$ cat src/rtl/decode_queue_if.sv
// Fetch-side and decode-side handshake bundle for the decode queue.
// Both handshakes use the same rule: a transfer happens on a rising clk edge where valid && ready.
interface decode_queue_if #(
  parameter int ADDR_WIDTH  = 12,
  parameter int INSTR_WIDTH = 32
);
  logic                   fetch_valid;
  logic [ADDR_WIDTH-1:0]  fetch_pc;
  logic [INSTR_WIDTH-1:0] fetch_instr;
  logic                   fetch_ready;

  logic                   dec_valid;
  logic                   dec_ready;
  logic [ADDR_WIDTH-1:0]  dec_pc;
  logic [6:0]             dec_opcode;
  logic [4:0]             dec_rd;
  logic [4:0]             dec_rs1;
  logic [4:0]             dec_rs2;
  logic [2:0]             dec_funct3;
  logic [6:0]             dec_funct7;
  logic [31:0]            dec_imm;
  logic                   dec_illegal;

  modport slave (
    input  fetch_valid, fetch_pc, fetch_instr, dec_ready,
    output fetch_ready, dec_valid, dec_pc, dec_opcode, dec_rd, dec_rs1,
           dec_rs2, dec_funct3, dec_funct7, dec_imm, dec_illegal
  );

  modport master (
    output fetch_valid, fetch_pc, fetch_instr, dec_ready,
    input  fetch_ready, dec_valid, dec_pc, dec_opcode, dec_rd, dec_rs1,
           dec_rs2, dec_funct3, dec_funct7, dec_imm, dec_illegal
  );
endinterface

$ cat src/rtl/decode_queue.sv
// Circular FIFO of (pc, instr) pairs between fetch and rename, with RV32I field
// decode of the head entry and a flush point for branch redirects.
module decode_queue #(
  parameter int ADDR_WIDTH  = 12,
  parameter int INSTR_WIDTH = 32,
  parameter int DEPTH       = 4
) (
  input  logic                     clk,
  input  logic                     reset,
  input  logic                     flush,
  decode_queue_if.slave            bus,
  output logic [$clog2(DEPTH):0]   count
);
  localparam int PW = $clog2(DEPTH);
  localparam logic [PW:0] CNT_FULL = DEPTH[PW:0];

  logic [ADDR_WIDTH-1:0]  pc_mem    [DEPTH];
  logic [INSTR_WIDTH-1:0] instr_mem [DEPTH];
  logic [PW-1:0]          wr_ptr;
  logic [PW-1:0]          rd_ptr;
  logic                   push;
  logic                   pop;
  logic                   not_empty;

  // Ready depends only on registered occupancy; a full queue never takes a pop-bypass.
  assign bus.fetch_ready = (count != CNT_FULL);
  assign not_empty       = (count != '0);
  assign bus.dec_valid   = not_empty;
  assign push            = bus.fetch_valid & bus.fetch_ready;
  assign pop             = not_empty & bus.dec_ready;

  always_ff @(posedge clk) begin
    if (push) begin
      pc_mem[wr_ptr]    <= bus.fetch_pc;
      instr_mem[wr_ptr] <= bus.fetch_instr;
    end
  end

  always_ff @(posedge clk) begin
    if (reset || flush) begin
      count  <= '0;
      wr_ptr <= '0;
      rd_ptr <= '0;
    end else begin
      if (push) wr_ptr <= wr_ptr + 1'b1;
      if (pop)  rd_ptr <= rd_ptr + 1'b1;
      if (push && !pop)      count <= count + 1'b1;
      else if (!push && pop) count <= count - 1'b1;
    end
  end

  logic [31:0] head;
  logic [31:0] imm;
  logic        illegal;
  logic        no_rd;

  assign head = instr_mem[rd_ptr];

  always_comb begin
    imm     = '0;
    illegal = 1'b0;
    no_rd   = 1'b0;
    case (head[6:0])
      7'b0110111, 7'b0010111: imm = {head[31:12], 12'b0};
      7'b1101111: imm = {{11{head[31]}}, head[31], head[19:12], head[20], head[30:21], 1'b0};
      7'b1100111, 7'b0000011, 7'b0010011: imm = {{20{head[31]}}, head[31:20]};
      7'b0100011: begin
        imm   = {{20{head[31]}}, head[31:25], head[11:7]};
        no_rd = 1'b1;
      end
      7'b1100011: begin
        imm   = {{19{head[31]}}, head[31], head[7], head[30:25], head[11:8], 1'b0};
        no_rd = 1'b1;
      end
      7'b0110011: imm = '0;
      default: begin
        illegal = 1'b1;
        no_rd   = 1'b1;
      end
    endcase
  end

  assign bus.dec_pc      = pc_mem[rd_ptr];
  assign bus.dec_opcode  = head[6:0];
  assign bus.dec_rd      = no_rd ? 5'd0 : head[11:7];
  assign bus.dec_rs1     = head[19:15];
  assign bus.dec_rs2     = head[24:20];
  assign bus.dec_funct3  = head[14:12];
  assign bus.dec_funct7  = head[31:25];
  assign bus.dec_imm     = imm;
  // Stale storage behind an empty queue must never look like an illegal instruction.
  assign bus.dec_illegal = illegal & not_empty;
endmodule

$ cat src/flat_wrapper.sv
// flat-port wrapper written by rule: the top's interface ports become plain ports
module decode_queue_flat 
#(
  parameter int ADDR_WIDTH  = 12,
  parameter int INSTR_WIDTH = 32,
  parameter int DEPTH       = 4
)
  (clk, reset, flush, count, bus_fetch_valid, bus_fetch_pc, bus_fetch_instr, bus_dec_ready, bus_fetch_ready, bus_dec_valid, bus_dec_pc, bus_dec_opcode, bus_dec_rd, bus_dec_rs1, bus_dec_rs2, bus_dec_funct3, bus_dec_funct7, bus_dec_imm, bus_dec_illegal);
  decode_queue_if #(.ADDR_WIDTH(ADDR_WIDTH), .INSTR_WIDTH(INSTR_WIDTH)) bus_i ();
  input  logic clk;
  input  logic reset;
  input  logic flush;
  output logic [$clog2(DEPTH):0] count;
  input wire logic [$bits(bus_i.fetch_valid)-1:0] bus_fetch_valid;
  input wire logic [$bits(bus_i.fetch_pc)-1:0] bus_fetch_pc;
  input wire logic [$bits(bus_i.fetch_instr)-1:0] bus_fetch_instr;
  input wire logic [$bits(bus_i.dec_ready)-1:0] bus_dec_ready;
  output wire logic [$bits(bus_i.fetch_ready)-1:0] bus_fetch_ready;
  output wire logic [$bits(bus_i.dec_valid)-1:0] bus_dec_valid;
  output wire logic [$bits(bus_i.dec_pc)-1:0] bus_dec_pc;
  output wire logic [$bits(bus_i.dec_opcode)-1:0] bus_dec_opcode;
  output wire logic [$bits(bus_i.dec_rd)-1:0] bus_dec_rd;
  output wire logic [$bits(bus_i.dec_rs1)-1:0] bus_dec_rs1;
  output wire logic [$bits(bus_i.dec_rs2)-1:0] bus_dec_rs2;
  output wire logic [$bits(bus_i.dec_funct3)-1:0] bus_dec_funct3;
  output wire logic [$bits(bus_i.dec_funct7)-1:0] bus_dec_funct7;
  output wire logic [$bits(bus_i.dec_imm)-1:0] bus_dec_imm;
  output wire logic [$bits(bus_i.dec_illegal)-1:0] bus_dec_illegal;
  assign bus_i.fetch_valid = bus_fetch_valid;
  assign bus_i.fetch_pc = bus_fetch_pc;
  assign bus_i.fetch_instr = bus_fetch_instr;
  assign bus_i.dec_ready = bus_dec_ready;
  assign bus_fetch_ready = bus_i.fetch_ready;
  assign bus_dec_valid = bus_i.dec_valid;
  assign bus_dec_pc = bus_i.dec_pc;
  assign bus_dec_opcode = bus_i.dec_opcode;
  assign bus_dec_rd = bus_i.dec_rd;
  assign bus_dec_rs1 = bus_i.dec_rs1;
  assign bus_dec_rs2 = bus_i.dec_rs2;
  assign bus_dec_funct3 = bus_i.dec_funct3;
  assign bus_dec_funct7 = bus_i.dec_funct7;
  assign bus_dec_imm = bus_i.dec_imm;
  assign bus_dec_illegal = bus_i.dec_illegal;
  decode_queue #(.ADDR_WIDTH(ADDR_WIDTH), .INSTR_WIDTH(INSTR_WIDTH), .DEPTH(DEPTH)) u_core (.clk(clk), .reset(reset), .flush(flush), .bus(bus_i), .count(count));
endmodule
$ cat config.mk
export PLATFORM = ihp-sg13g2
export DESIGN_NAME = decode_queue_flat
export DESIGN_NICKNAME = d
export VERILOG_FILES = /design/src/rtl/decode_queue_if.sv /design/src/rtl/decode_queue.sv /design/src/flat_wrapper.sv
export SDC_FILE = /design/constraint.sdc
export NUM_CORES = 1
export LEC_CHECK = 0
export BUFFER_PORTS_ARGS = -buffer_cell sg13g2_buf_2
export CORE_ASPECT_RATIO = 1.2
export CORE_MARGIN = 20
export CORE_UTILIZATION = 49
export DETAILED_ROUTE_END_ITERATION = 16
export GPL_TIMING_DRIVEN = 0
export HOLD_SLACK_MARGIN = 0.05
export PLACE_DENSITY = 0.84
export SLEW_MARGIN = 0
export SYNTH_ARGS = -nofsm -noshare
export SYNTH_HDL_FRONTEND = slang
export SYNTH_SLANG_ARGS = --single-unit
$ cat constraint.sdc
create_clock -name clk -period 3 [get_ports clk]
set_input_delay 0.6 -clock clk [delete_from_list [all_inputs] [get_ports clk]]
set_output_delay 0.6 -clock clk [all_outputs]
set_load 0.01 [all_outputs]
==> run_results.csv, run 1 <==
group,metric,value,unit
worst_setup_path,rrSetupSlack,1.16,ns
clock_tree,clk_pin_slew,0.03,ns
drt,firstDrtPassIters,4,
timing,slew_headroom,74.7,%
synthesis,netlist_area,15700,µm²
synthesis,synth_xor_area_share,0.463,%
final_layout,postLayoutCoreUtil,63.6,%
worst_setup_path,reg2reg_to,"u_core.instr_mem[1][4]$_DFFE_PP_",
worst_setup_path,r2r_start,"u_core.count[0]$_SDFFE_PP0P_",
place,placed_area,18400,µm²
clock_tree,clk_latency,0.38,ns
synthesis,seq_area_frac_synth,57.8,%
drt,viasPerCell,5.55,
die,die_w,203,µm
timing,hold_viol_final,0,
worst_setup_path,crit_chain,"buf_16, buf_8, buf_2, buf_2, buf_2, buf_2, buf_2, mux4_1, buf_2",
outcome,violations,"fanout limit",
synthesis,ys_types,35,
synthesis,yosys.area_share.simple,4.28,%
die,initial_utilization,50.0,%
global_routing,grt_pass1_wl,44.2,mm
synthesis,synth-seq-cells,185,
place,placed_cells,911,
hold_path,hp-class,"reg2reg",
drt,vias,5371,
clock_tree,cts_tree,"done",
timing,slew_violations,0,
outcome,outcome,"complete, but fails checks",
synthesis,synth_comb_area_leader,"multiplexers",
worst_setup_path,path_class,"reg2out",
place,place_congestion,0.538,
drt,drc_errors,0,
place,hpwl,22.3,mm
synthesis,avgSynthCellArea,27.6,µm²
drt,drtIter0Drc,236,
timing,rsz0062_at_grt,"false",
power,peakVddDrop,4830,µV
synthesis,muxShareOfSynthArea,31.2,%
timing,max_freq,359,MHz
die,die-area,47900,µm²
worst_setup_path,worst_ep_required_time,2.40,ns
clock_tree,cts-root-buf,"buf_8",
timing,setup_violations,0,
worst_setup_path,path_common_cell,"buf_2",
worst_setup_path,cp.arrival,2.19,ns
run,cap_violations,0,
timing,drv_fanout,1,
power,cellPowerDensity,346,nW/µm²
timing,post-route-period-util,93.0,%
final_layout,fin_area,19900,µm²
die,floorplan.tapcells,0,
timing,worst_slew_pin_slew,0.633,ns
worst_setup_path,cpPeakStageDelay,0.30,ns
drt,ant_nets,0,
clock_tree,cts.path.max_buffers,3,
worst_setup_path,r2r_cells,10,
drt,finalWirelength,29.4,mm
timing,setup_tns,0,ns
timing,fin_crit,2.79,ns
hold_path,min_from,"u_core.instr_mem[0][18]$_DFFE_PP_",
synthesis,synth_cells,568,
final_layout,num_antenna_cells,0,
hold_path,min_to,"u_core.instr_mem[0][18]$_DFFE_PP_",
hold_path,hold_depth,1,
drt,wl_per_cell,30.4,µm
global_routing,track_usage,8.22,%
global_routing,grt_overflow,0,
synthesis,ys_warn_count,1,
final_layout,fin_cells,967,
clock_tree,cts.sinks,185,
clock_tree,htreeDepth,5,
global_routing,grt_pass1_vias,5945,
die,coreArea,31400,µm²
power,p_leak,872,nW
clock_tree,cts_setup_buffers,0,
global_routing,grt_max_degree,17,
clock_tree,cts_buffers,49,
final_layout,area_growth,27.3,%
final_layout,final_nets,1011,
worst_setup_path,path_max_fanout,8,
worst_setup_path,worst_setup_path_end_kind,"primary output",
timing,finalClockSkew,0.0127,ns
die,die_height,236,µm
final_layout,drive_gt1_share,23.7,%
worst_setup_path,critPathLaunchType,"flop",
die,ios,131,
die,num_rows,51,
worst_setup_path,cp_slowest_cell,"mux4_1",
synthesis,synth_compound_area_share,2.76,%
place,port_buffers,130,
global_routing,antenna_found_initial,0,
worst max path at each step:
stage	from	endpoint	slack, ns
after floorplan	flop	bus_dec_imm[31]	1.18
after global placement	flop	bus_dec_imm[19]	0.72
after detailed placement	flop	bus_dec_pc[8]	0.05
after CTS	flop	bus_dec_imm[16]	0.02
after global routing	flop	bus_dec_pc[8]	0.04
final	flop	bus_dec_pc[5]	0.21
flip-flops by register name (all words and copies together), names as in the netlist, named ones only:
signal            cells
u_core.count          3
u_core.instr_mem    128
u_core.pc_mem        48
u_core.wr_ptr         2
u_core.rd_ptr         2
synth_stat cells (all sizes together):
master | number | area (µm²)
and4 | 2 | 29.0
a21o | 24 | 305
nor2 | 9 | 68.9
o21ai | 2 | 18.1
nand3 | 5 | 45.4
tiehi | 1 | 7.26
or2 | 2 | 18.1
nand2b | 2 | 18.1
nand2 | 10 | 72.6
buf | 44 | 504
nor4 | 3 | 43.5
and2 | 13 | 118
dfrbpq | 185 | 9060
and3 | 1 | 12.7
inv | 6 | 32.7
nor3 | 6 | 61.7
a22oi | 1 | 10.8
nand4 | 2 | 21.8
mux4 | 44 | 1680
or3 | 2 | 25.4
xnor2 | 4 | 58.1
xor2 | 1 | 14.5
a21oi | 9 | 98.0
nor2b | 9 | 85.3
mux2 | 177 | 3210
nand3b | 4 | 50.8
layout make-up:
type | instances | area, µm²
plain buffers | 44 | 504
clock buffers | 49 | 1500
clock inverters | 7 | 38.1
fillers | 1426 | 11400
inverters | 6 | 32.7
multi-input cells | 332 | 6060
flip-flops and latches | 185 | 9060
tie cells | 185 | 1340
repair buffers | 159 | 1400
cells by family (layout without fill, tap and decap cells):
logic type                count (synthesis)  after routing
and+or+nand+nor                          70             70
other                                     1            185
muxes                                   221            221
xor gates and xnor gates                  5              5
DFF                                     185            185
buffers and inverters                    50            265
AOI/OAI and AO/OA                        36             36
placed cells by master (no fill, tap or decap), types with 3 or more instances in the layout:
master,n
a21o_1,24
a21oi_1,6
a21oi_2,3
and2_1,13
buf_1,30
buf_16,17
buf_2,161
buf_4,9
buf_8,35
dfrbpq_1,185
inv_1,13
mux2_1,177
mux4_1,44
nand2_1,10
nand3_1,5
nand3b_1,4
nor2_1,8
nor2b_1,8
nor3_1,5
tiehi,185
xnor2_1,4
critical path, delay by kind of cell, from the launching register on:
family / cells / cell delay [ns]
buffers and inverters: 8 / 1.30
DFF: 1 / 0.21
muxes: 1 / 0.30
routing by layer:
layer	global-route usage (%)	up-vias	wire length (µm)	share of wire, %
Metal1	-	2889	-	-
Metal2	21.1	2434	16400	56
Metal3	12.8	48	12700	43
Metal4	0.0559	0	279	0.95
Metal5	0	-	0	0
power breakdown:
| part | switching, mW | total (mW) | internal [mW] |
|---|---|---|---|
| sequential | 0.123 | 3.92 | 3.80 |
| clock | 0.763 | 2.35 | 1.59 |
| combinational | 0.262 | 0.635 | 0.373 |
| total | 1.15 | 6.91 | 5.76 |
timing repair:
action	in CTS	in global routing
endpoints found under the setup margin	8	20
gates resized for setup	2	2
pin swaps	0	1
hold buffers	0	0
per-stage QoR:
stage	power [mW]	hold slack (ns)	setup WS (ns)
finish	6.91	0.315	0.211
global route	7.11	0.325	0.0433
CTS	6.94	0.318	0.0156
detailed placement	4.58	0.310	0.0549
global placement	4.55	0.308	0.716
floorplan	4.34	0.299	1.18
(Power assumes the default switching activity.)
==> inputs of run 2 (changes only) <==
==> constraint.sdc (replaced) <==
create_clock -name clk -period 3 [get_ports clk]
set_input_delay 0.6 -clock clk [delete_from_list [all_inputs] [get_ports clk]]
set_output_delay 0.6 -clock clk [all_outputs]
set_load 0.05 [all_outputs]
==> run 2 against run 1 <==
The run still ends with fanout limit unresolved. Combinational power grew 25%. Worst hold slack unchanged. Clock power about the same. Clock skew stayed put. Critical path type unchanged. Critical endpoint unchanged. Largest cell class unchanged.
==> run_results.csv, run 2 (synthesis gave the netlist of run 1 again) <==
group,metric,value,unit
clock_tree,cts.path.max_buffers,3,
power,p_sw,1.30,mW
die,die-area,47900,µm²
final_layout,fin_area,19900,µm²
final_layout,area_growth,27.3,%
place,post-place-ws,0.00204,ns
worst_setup_path,path_max_fanout,8,
global_routing,grt_overflow,0,
drt,drc_errors,0,
clock_tree,cts-root-buf,"buf_8",
worst_setup_path,worst_setup_path_end_kind,"primary output",
die,die_w,203,µm
hold_path,hp-class,"reg2reg",
place,port_buffers,130,
place,placed_area,18400,µm²
final_layout,fillers,1425,
drt,ant_nets,0,
worst_setup_path,cp.arrival,2.24,ns
clock_tree,cts_tree,"done",
timing,slew_violations,0,
global_routing,track_usage,8.22,%
global_routing,grt_pass1_wl,44.2,mm
die,floorplan.tapcells,0,
final_layout,largest_register_ffs,128,
outcome,outcome,"complete, but fails checks",
power,p_comb_share,11.2,%
timing,setup_tns,0,ns
timing,drv_fanout,1,
final_layout,num_antenna_cells,0,
drt,firstDrtPassIters,4,
clock_tree,cts.sinks,185,
global_routing,antenna_found_initial,0,
drt,viasPerCell,5.55,
drt,finalWirelength,29.4,mm
power,p_sw_share,18.4,%
timing,setup_violations,0,
outcome,violations,"fanout limit",
clock_tree,clk_latency,0.38,ns
worst_setup_path,path_class,"reg2out",
die,die_height,236,µm
final_layout,drive_gt1_share,23.8,%
final_layout,final_cell_mix,"dfrbpq_1 (185), tiehi (185), mux2_1 (177)",
run,cap_violations,0,
timing,hold_ws,0.315,ns
power,p_seq_share,55.5,%
power,peakVddDrop,4840,µV
final_layout,top_regs,"u_core.instr_mem x128, u_core.pc_mem x48, u_core.count x3",
global_routing,grt_pass1_vias,5945,
die,num_rows,51,
drt,drtIter0Drc,236,
power,p_leak,872,nW
timing,worst_slew_pin_slew,0.633,ns
drt,vias,5370,
clock_tree,clk_pin_slew,0.03,ns
final_layout,top_register,"u_core.instr_mem",
power,cell_internal_pwr,5.76,mW
timing,rsz0062_at_grt,"false",
timing,max_freq,352,MHz
timing,slew_headroom,74.7,%
die,coreArea,31400,µm²
place,hpwl,22.3,mm
drt,wl_per_cell,30.4,µm
global_routing,grt_max_degree,17,
die,initial_utilization,50.0,%
worst_setup_path,worst_ep_required_time,2.40,ns
power,cellPowerDensity,354,nW/µm²
die,ios,131,
timing,post-route-period-util,94.6,%
timing,finalClockSkew,0.0127,ns
clock_tree,cts_buffers,49,
final_layout,final_nets,1011,
power,pwr-share-clk,33.3,%
clock_tree,htreeDepth,5,
timing,hold_viol_final,0,
timing,fin_ws,0.161,ns
worst_setup_path,critPathLaunchType,"flop",
timing,fin_crit,2.84,ns
place,place_congestion,0.538,
## run 2: final timing paths
check / from / end / slack (ns) / depth (start not counted)
max: flop / bus_dec_pc[5] / 0.16 / 9
min: u_core.instr_mem[0][18]$_DFFE_PP_ / u_core.instr_mem[0][18]$_DFFE_PP_ / 0.31 / 1
max reg2reg: u_core.count[0]$_SDFFE_PP0P_ / u_core.instr_mem[1][4]$_DFFE_PP_ / 1.16 / 10
min reg2reg: u_core.instr_mem[0][18]$_DFFE_PP_ / u_core.instr_mem[0][18]$_DFFE_PP_ / 0.31 / 1
## run 2: worst max-delay path, cell delays in order, from the launching register on
cell      delay (ns)
dfrbpq_1        0.21
buf_16          0.10
buf_8           0.08
buf_2           0.19
buf_2           0.19
buf_2           0.24
buf_2           0.17
buf_2           0.23
mux4_1          0.30
buf_2           0.15
## run 2: what timing repair did
action	in CTS	in global routing
hold buffers	0	0
hold endpoints to repair	0	0
gates cloned	0	0
pin swaps	1	0
gates resized for setup	3	2
setup buffers	0	0
setup endpoints to repair	16	8
## run 2: area by class of cell
| type | count | area [µm²] | share of cell area (%) |
|---|---|---|---|
| Multi-Input combinational cell | 332 | 6060 | 30.4 |
| Timing Repair Buffer | 159 | 1400 | 7.01 |
| Sequential cell | 185 | 9060 | 45.4 |
| Buffer | 44 | 504 | 2.53 |
| Clock buffer | 49 | 1500 | 7.54 |
| Inverter | 6 | 32.7 | 0.164 |
| Tie cell | 185 | 1340 | 6.73 |
| Clock inverter | 7 | 38.1 | 0.191 |
## run 2: routing by layer
metal	share of wire [%]	wire length, µm	GRT usage (%)	vias to the layer above
Metal2	56	16400	21.1	2433
Metal1	-	-	-	2889
Metal5	0	0	0	-
Metal3	43	12700	12.8	48
Metal4	0.95	279	0.0559	0
## run 2: power by group through the flow
| stage | combinational [mW] | sequential [mW] | clock (mW) |
|---|---|---|---|
| floorplan | 0.595 | 3.90 | 0 |
| detailed placement | 0.789 | 3.95 | 0 |
| global route | 0.848 | 3.95 | 2.47 |
| global placement | 0.767 | 3.94 | 0 |
| finish | 0.791 | 3.92 | 2.35 |
| CTS | 0.795 | 3.92 | 2.37 |
## run 2: metrics by stage
stage | power (mW) | std cells | util (%)
detailed placement | 4.74 | 911 | 58.6
CTS | 7.09 | 967 | 63.6
floorplan | 4.50 | 752 | -
global route | 7.27 | 967 | 63.6
finish | 7.06 | 967 | 63.6
global placement | 4.71 | 882 | 58.0
==> inputs of run 3 (changes only) <==
--- a/config.mk
+++ b/config.mk
@@ -5,6 +5,7 @@
 export SDC_FILE = /design/constraint.sdc
 export NUM_CORES = 1
 export LEC_CHECK = 0
+export ABC_AREA = 1
 export BUFFER_PORTS_ARGS = -buffer_cell sg13g2_buf_2
 export CORE_ASPECT_RATIO = 1.2
 export CORE_MARGIN = 20
@@ -12,7 +13,7 @@
 export DETAILED_ROUTE_END_ITERATION = 16
 export GPL_TIMING_DRIVEN = 0
 export HOLD_SLACK_MARGIN = 0.05
-export PLACE_DENSITY = 0.84
+export PLACE_DENSITY = 0.83
 export SLEW_MARGIN = 0
 export SYNTH_ARGS = -nofsm -noshare
 export SYNTH_HDL_FRONTEND = slang
==> run 3 against run 2 <==
The run still ends with fanout limit unresolved. Cell area increased by 5.5%. Die area increased by 3.8%. Combinational power decreased by 6.2%. Global-route usage increased by 2.3 points. First-iteration DRC count increased by 120%. Routed wire length increased by 34%. Clock power about the same. Core utilization increased by 0.71 points. Fmax about the same. Non-clock buffer count increased by 70. Critical endpoint is now bus_dec_imm[1].
==> run_results.csv, run 3 <==
group,metric,value,unit
final_layout,postLayoutCoreUtil,64.3,%
timing,drv_fanout,1,
drt,vias,8541,
timing,max_freq,352,MHz
final_layout,final_cell_mix,"nand2_1 (338), tiehi (185), dfrbpq_1 (184)",
timing,rsz0062_at_grt,"false",
timing,finalClockSkew,0.00454,ns
die,coreArea,32700,µm²
synthesis,ys.flop_type,"dfrbpq_1",
worst_setup_path,cp_slowest_cell,"buf_1",
synthesis,synth-seq-cells,185,
worst_setup_path,cpPeakStageDelay,0.24,ns
power,peakVddDrop,22600,µV
drt,drc_errors,0,
drt,ant_nets,0,
final_layout,num_antenna_cells,0,
global_routing,grt_overflow,0,
drt,maxUsedRoutingLayer,"Metal5",
die,die_w,207,µm
clock_tree,htreeDepth,5,
global_routing,antenna_found_initial,0,
synthesis,ys_warn_count,1,
run,cap_violations,0,
timing,slew_violations,0,
synthesis,netlist_area,16400,µm²
clock_tree,cts.path.max_buffers,3,
timing,hold_viol_final,0,
clock_tree,cts_buffers,49,
clock_tree,clk_latency,0.37,ns
worst_setup_path,path_class,"reg2out",
power,cellPowerDensity,332,nW/µm²
drt,wl_metal3,17.1,mm
final_layout,top_register,"u_core.instr_mem",
worst_setup_path,path_max_fanout,8,
drt,finalWirelength,39.4,mm
final_layout,final_common_cell,"nand2_1",
global_routing,grt_max_degree,17,
clock_tree,cts_tree,"done",
clock_tree,cts.sinks,185,
place,port_buffers,130,
die,initial_utilization,50.1,%
place,place_congestion,0.533,
die,ios,131,
synthesis,synthTopCellsByArea,"dfrbpq_1 (55%), nand2_1 (15%), o21ai_1 (10%)",
timing,setup_violations,0,
synthesis,yosys.area.top_type,"dfrbpq_1",
die,die-area,49800,µm²
global_routing,track_usage,10.5,%
place,post-place-ws,-0.0526,ns
drt,drtIter0Drc,527,
worst_setup_path,path_common_cell,"buf_2",
synthesis,avgSynthCellArea,15.5,µm²
final_layout,largest_register_ffs,128,
outcome,violations,"fanout limit",
synthesis,synth.most_common_cell,"nand2_1",
synthesis,seq_area_frac_synth,55.3,%
worst_setup_path,worst_setup_path_end_kind,"primary output",
final_layout,top_regs,"u_core.instr_mem x128, u_core.pc_mem x48, u_core.count x3",
place,hpwl,30.2,mm
worst_setup_path,worst_ep_required_time,2.40,ns
synthesis,synth.top_cell.area_share,55.3,%
timing,fin_ws,0.161,ns
timing,worst_slew_pin_slew,0.288,ns
timing,slew_headroom,88.5,%
global_routing,grt_pass1_vias,8368,
drt,routedLengthmetal2,20.2,mm
drt,wl_metal4,2.06,mm
drt,viasPerCell,5.70,
clock_tree,cts-root-buf,"buf_8",
drt,firstDrtPassIters,4,
global_routing,grt_pass1_wl,59.4,mm
worst_setup_path,crit_chain,"buf_16, buf_4, buf_16, buf_4, buf_2, buf_2, buf_1, buf_1, a21oi_1, a22oi_1, a21o_1, buf_2",
outcome,outcome,"complete, but fails checks",
final_layout,fillers,1683,
final_layout,fin_area,21100,µm²
final_layout,final_nets,1543,
hold_path,hp-class,"reg2reg",
timing,fin_crit,2.84,ns
place,placed_area,19400,µm²
timing,post-route-period-util,94.6,%
final_layout,area_growth,28.4,%
synthesis,synth_cells,1057,
die,floorplan.tapcells,0,
worst_setup_path,critPathLaunchType,"flop",
synthesis,ys_types,30,
die,num_rows,52,
clock_tree,clk_pin_slew,0.03,ns
worst_setup_path,cp.arrival,2.24,ns
die,die_height,240,µm
final_layout,drive_gt1_share,18.1,%
synthesis,synth_common_cells,"nand2_1 (339), dfrbpq_1 (185), o21ai_1 (180)",
drt,wl_per_cell,26.3,µm
power,p_leak,859,nW
## run 3: path summary, 6_finish.rpt
check | startpoint | to | slack, ns | depth (start not counted)
max | flop | bus_dec_imm[1] | 0.16 | 12
min | u_core.pc_mem[2][3]$_DFFE_PP_ | u_core.pc_mem[2][3]$_DFFE_PP_ | 0.29 | 2
max reg2reg | u_core.count[0]$_SDFFE_PP0P_ | u_core.instr_mem[0][29]$_DFFE_PP_ | 1.15 | 11
min reg2reg | u_core.pc_mem[2][3]$_DFFE_PP_ | u_core.pc_mem[2][3]$_DFFE_PP_ | 0.29 | 2
## run 3: cell type report
cell class	instances	area (µm²)	area share, %
Clock buffer	49	1500	7.14
Inverter	67	376	1.78
Timing Repair Buffer	202	1770	8.42
Sequential cell	185	9060	43.1
Buffer	71	800	3.80
Tie cell	185	1340	6.38
Multi-Input combinational cell	733	6150	29.2
Clock inverter	7	38.1	0.181
## run 3: report_power, final
part / total [mW] / internal, mW / switching (mW)
Combinational: 0.742 / 0.252 / 0.490
Clock: 2.37 / 1.59 / 0.780
Sequential: 3.88 / 3.77 / 0.113
Total: 6.99 / 5.61 / 1.38
## run 3: logic make-up after synthesis
| kind of cell | after synthesis | synth area share, % |
|---|---|---|
| AO/OA/AOI/OAI | 300 | 17.1 |
| other | 1 | 0.0443 |
| XOR/XNOR | 1 | 0.0885 |
| AND/OR/NAND/NOR | 432 | 20.3 |
| flip-flops | 185 | 55.3 |
| buffers and inverters | 138 | 7.16 |
## run 3: stage by stage
step                      hold WS [ns]  setup TNS, ns  instances  total power [mW]
final                            0.286              0       1499              6.99
after global routing             0.299              0       1499              7.19
after CTS                        0.290       -0.00369       1498              6.99
after detailed placement         0.281         -0.109       1440              4.62
after global placement           0.277              0       1371              4.58
after floorplan                  0.266              0       1241              4.39
## run 3: timing repair
item,4_1_cts,5_1_grt
pin swaps,2,3
setup buffers,2,1
hold buffers,0,0
resized for setup,11,13
setup endpoints to repair,61,45
## run 3: metal layers
metal / GRT usage, % / vias up
Metal1: - / 4302
Metal5: 0 / -
Metal4: 0.133 / 4
Metal3: 16.2 / 339
Metal2: 26.7 / 3896
## run 3: critical path: cells and delay by family (launching register included)
| kind | cells | cell delay (ns) |
|---|---|---|
| buffers and inverters | 9 | 1.15 |
| flip-flops | 1 | 0.22 |
| AO/OA/AOI/OAI | 3 | 0.48 |
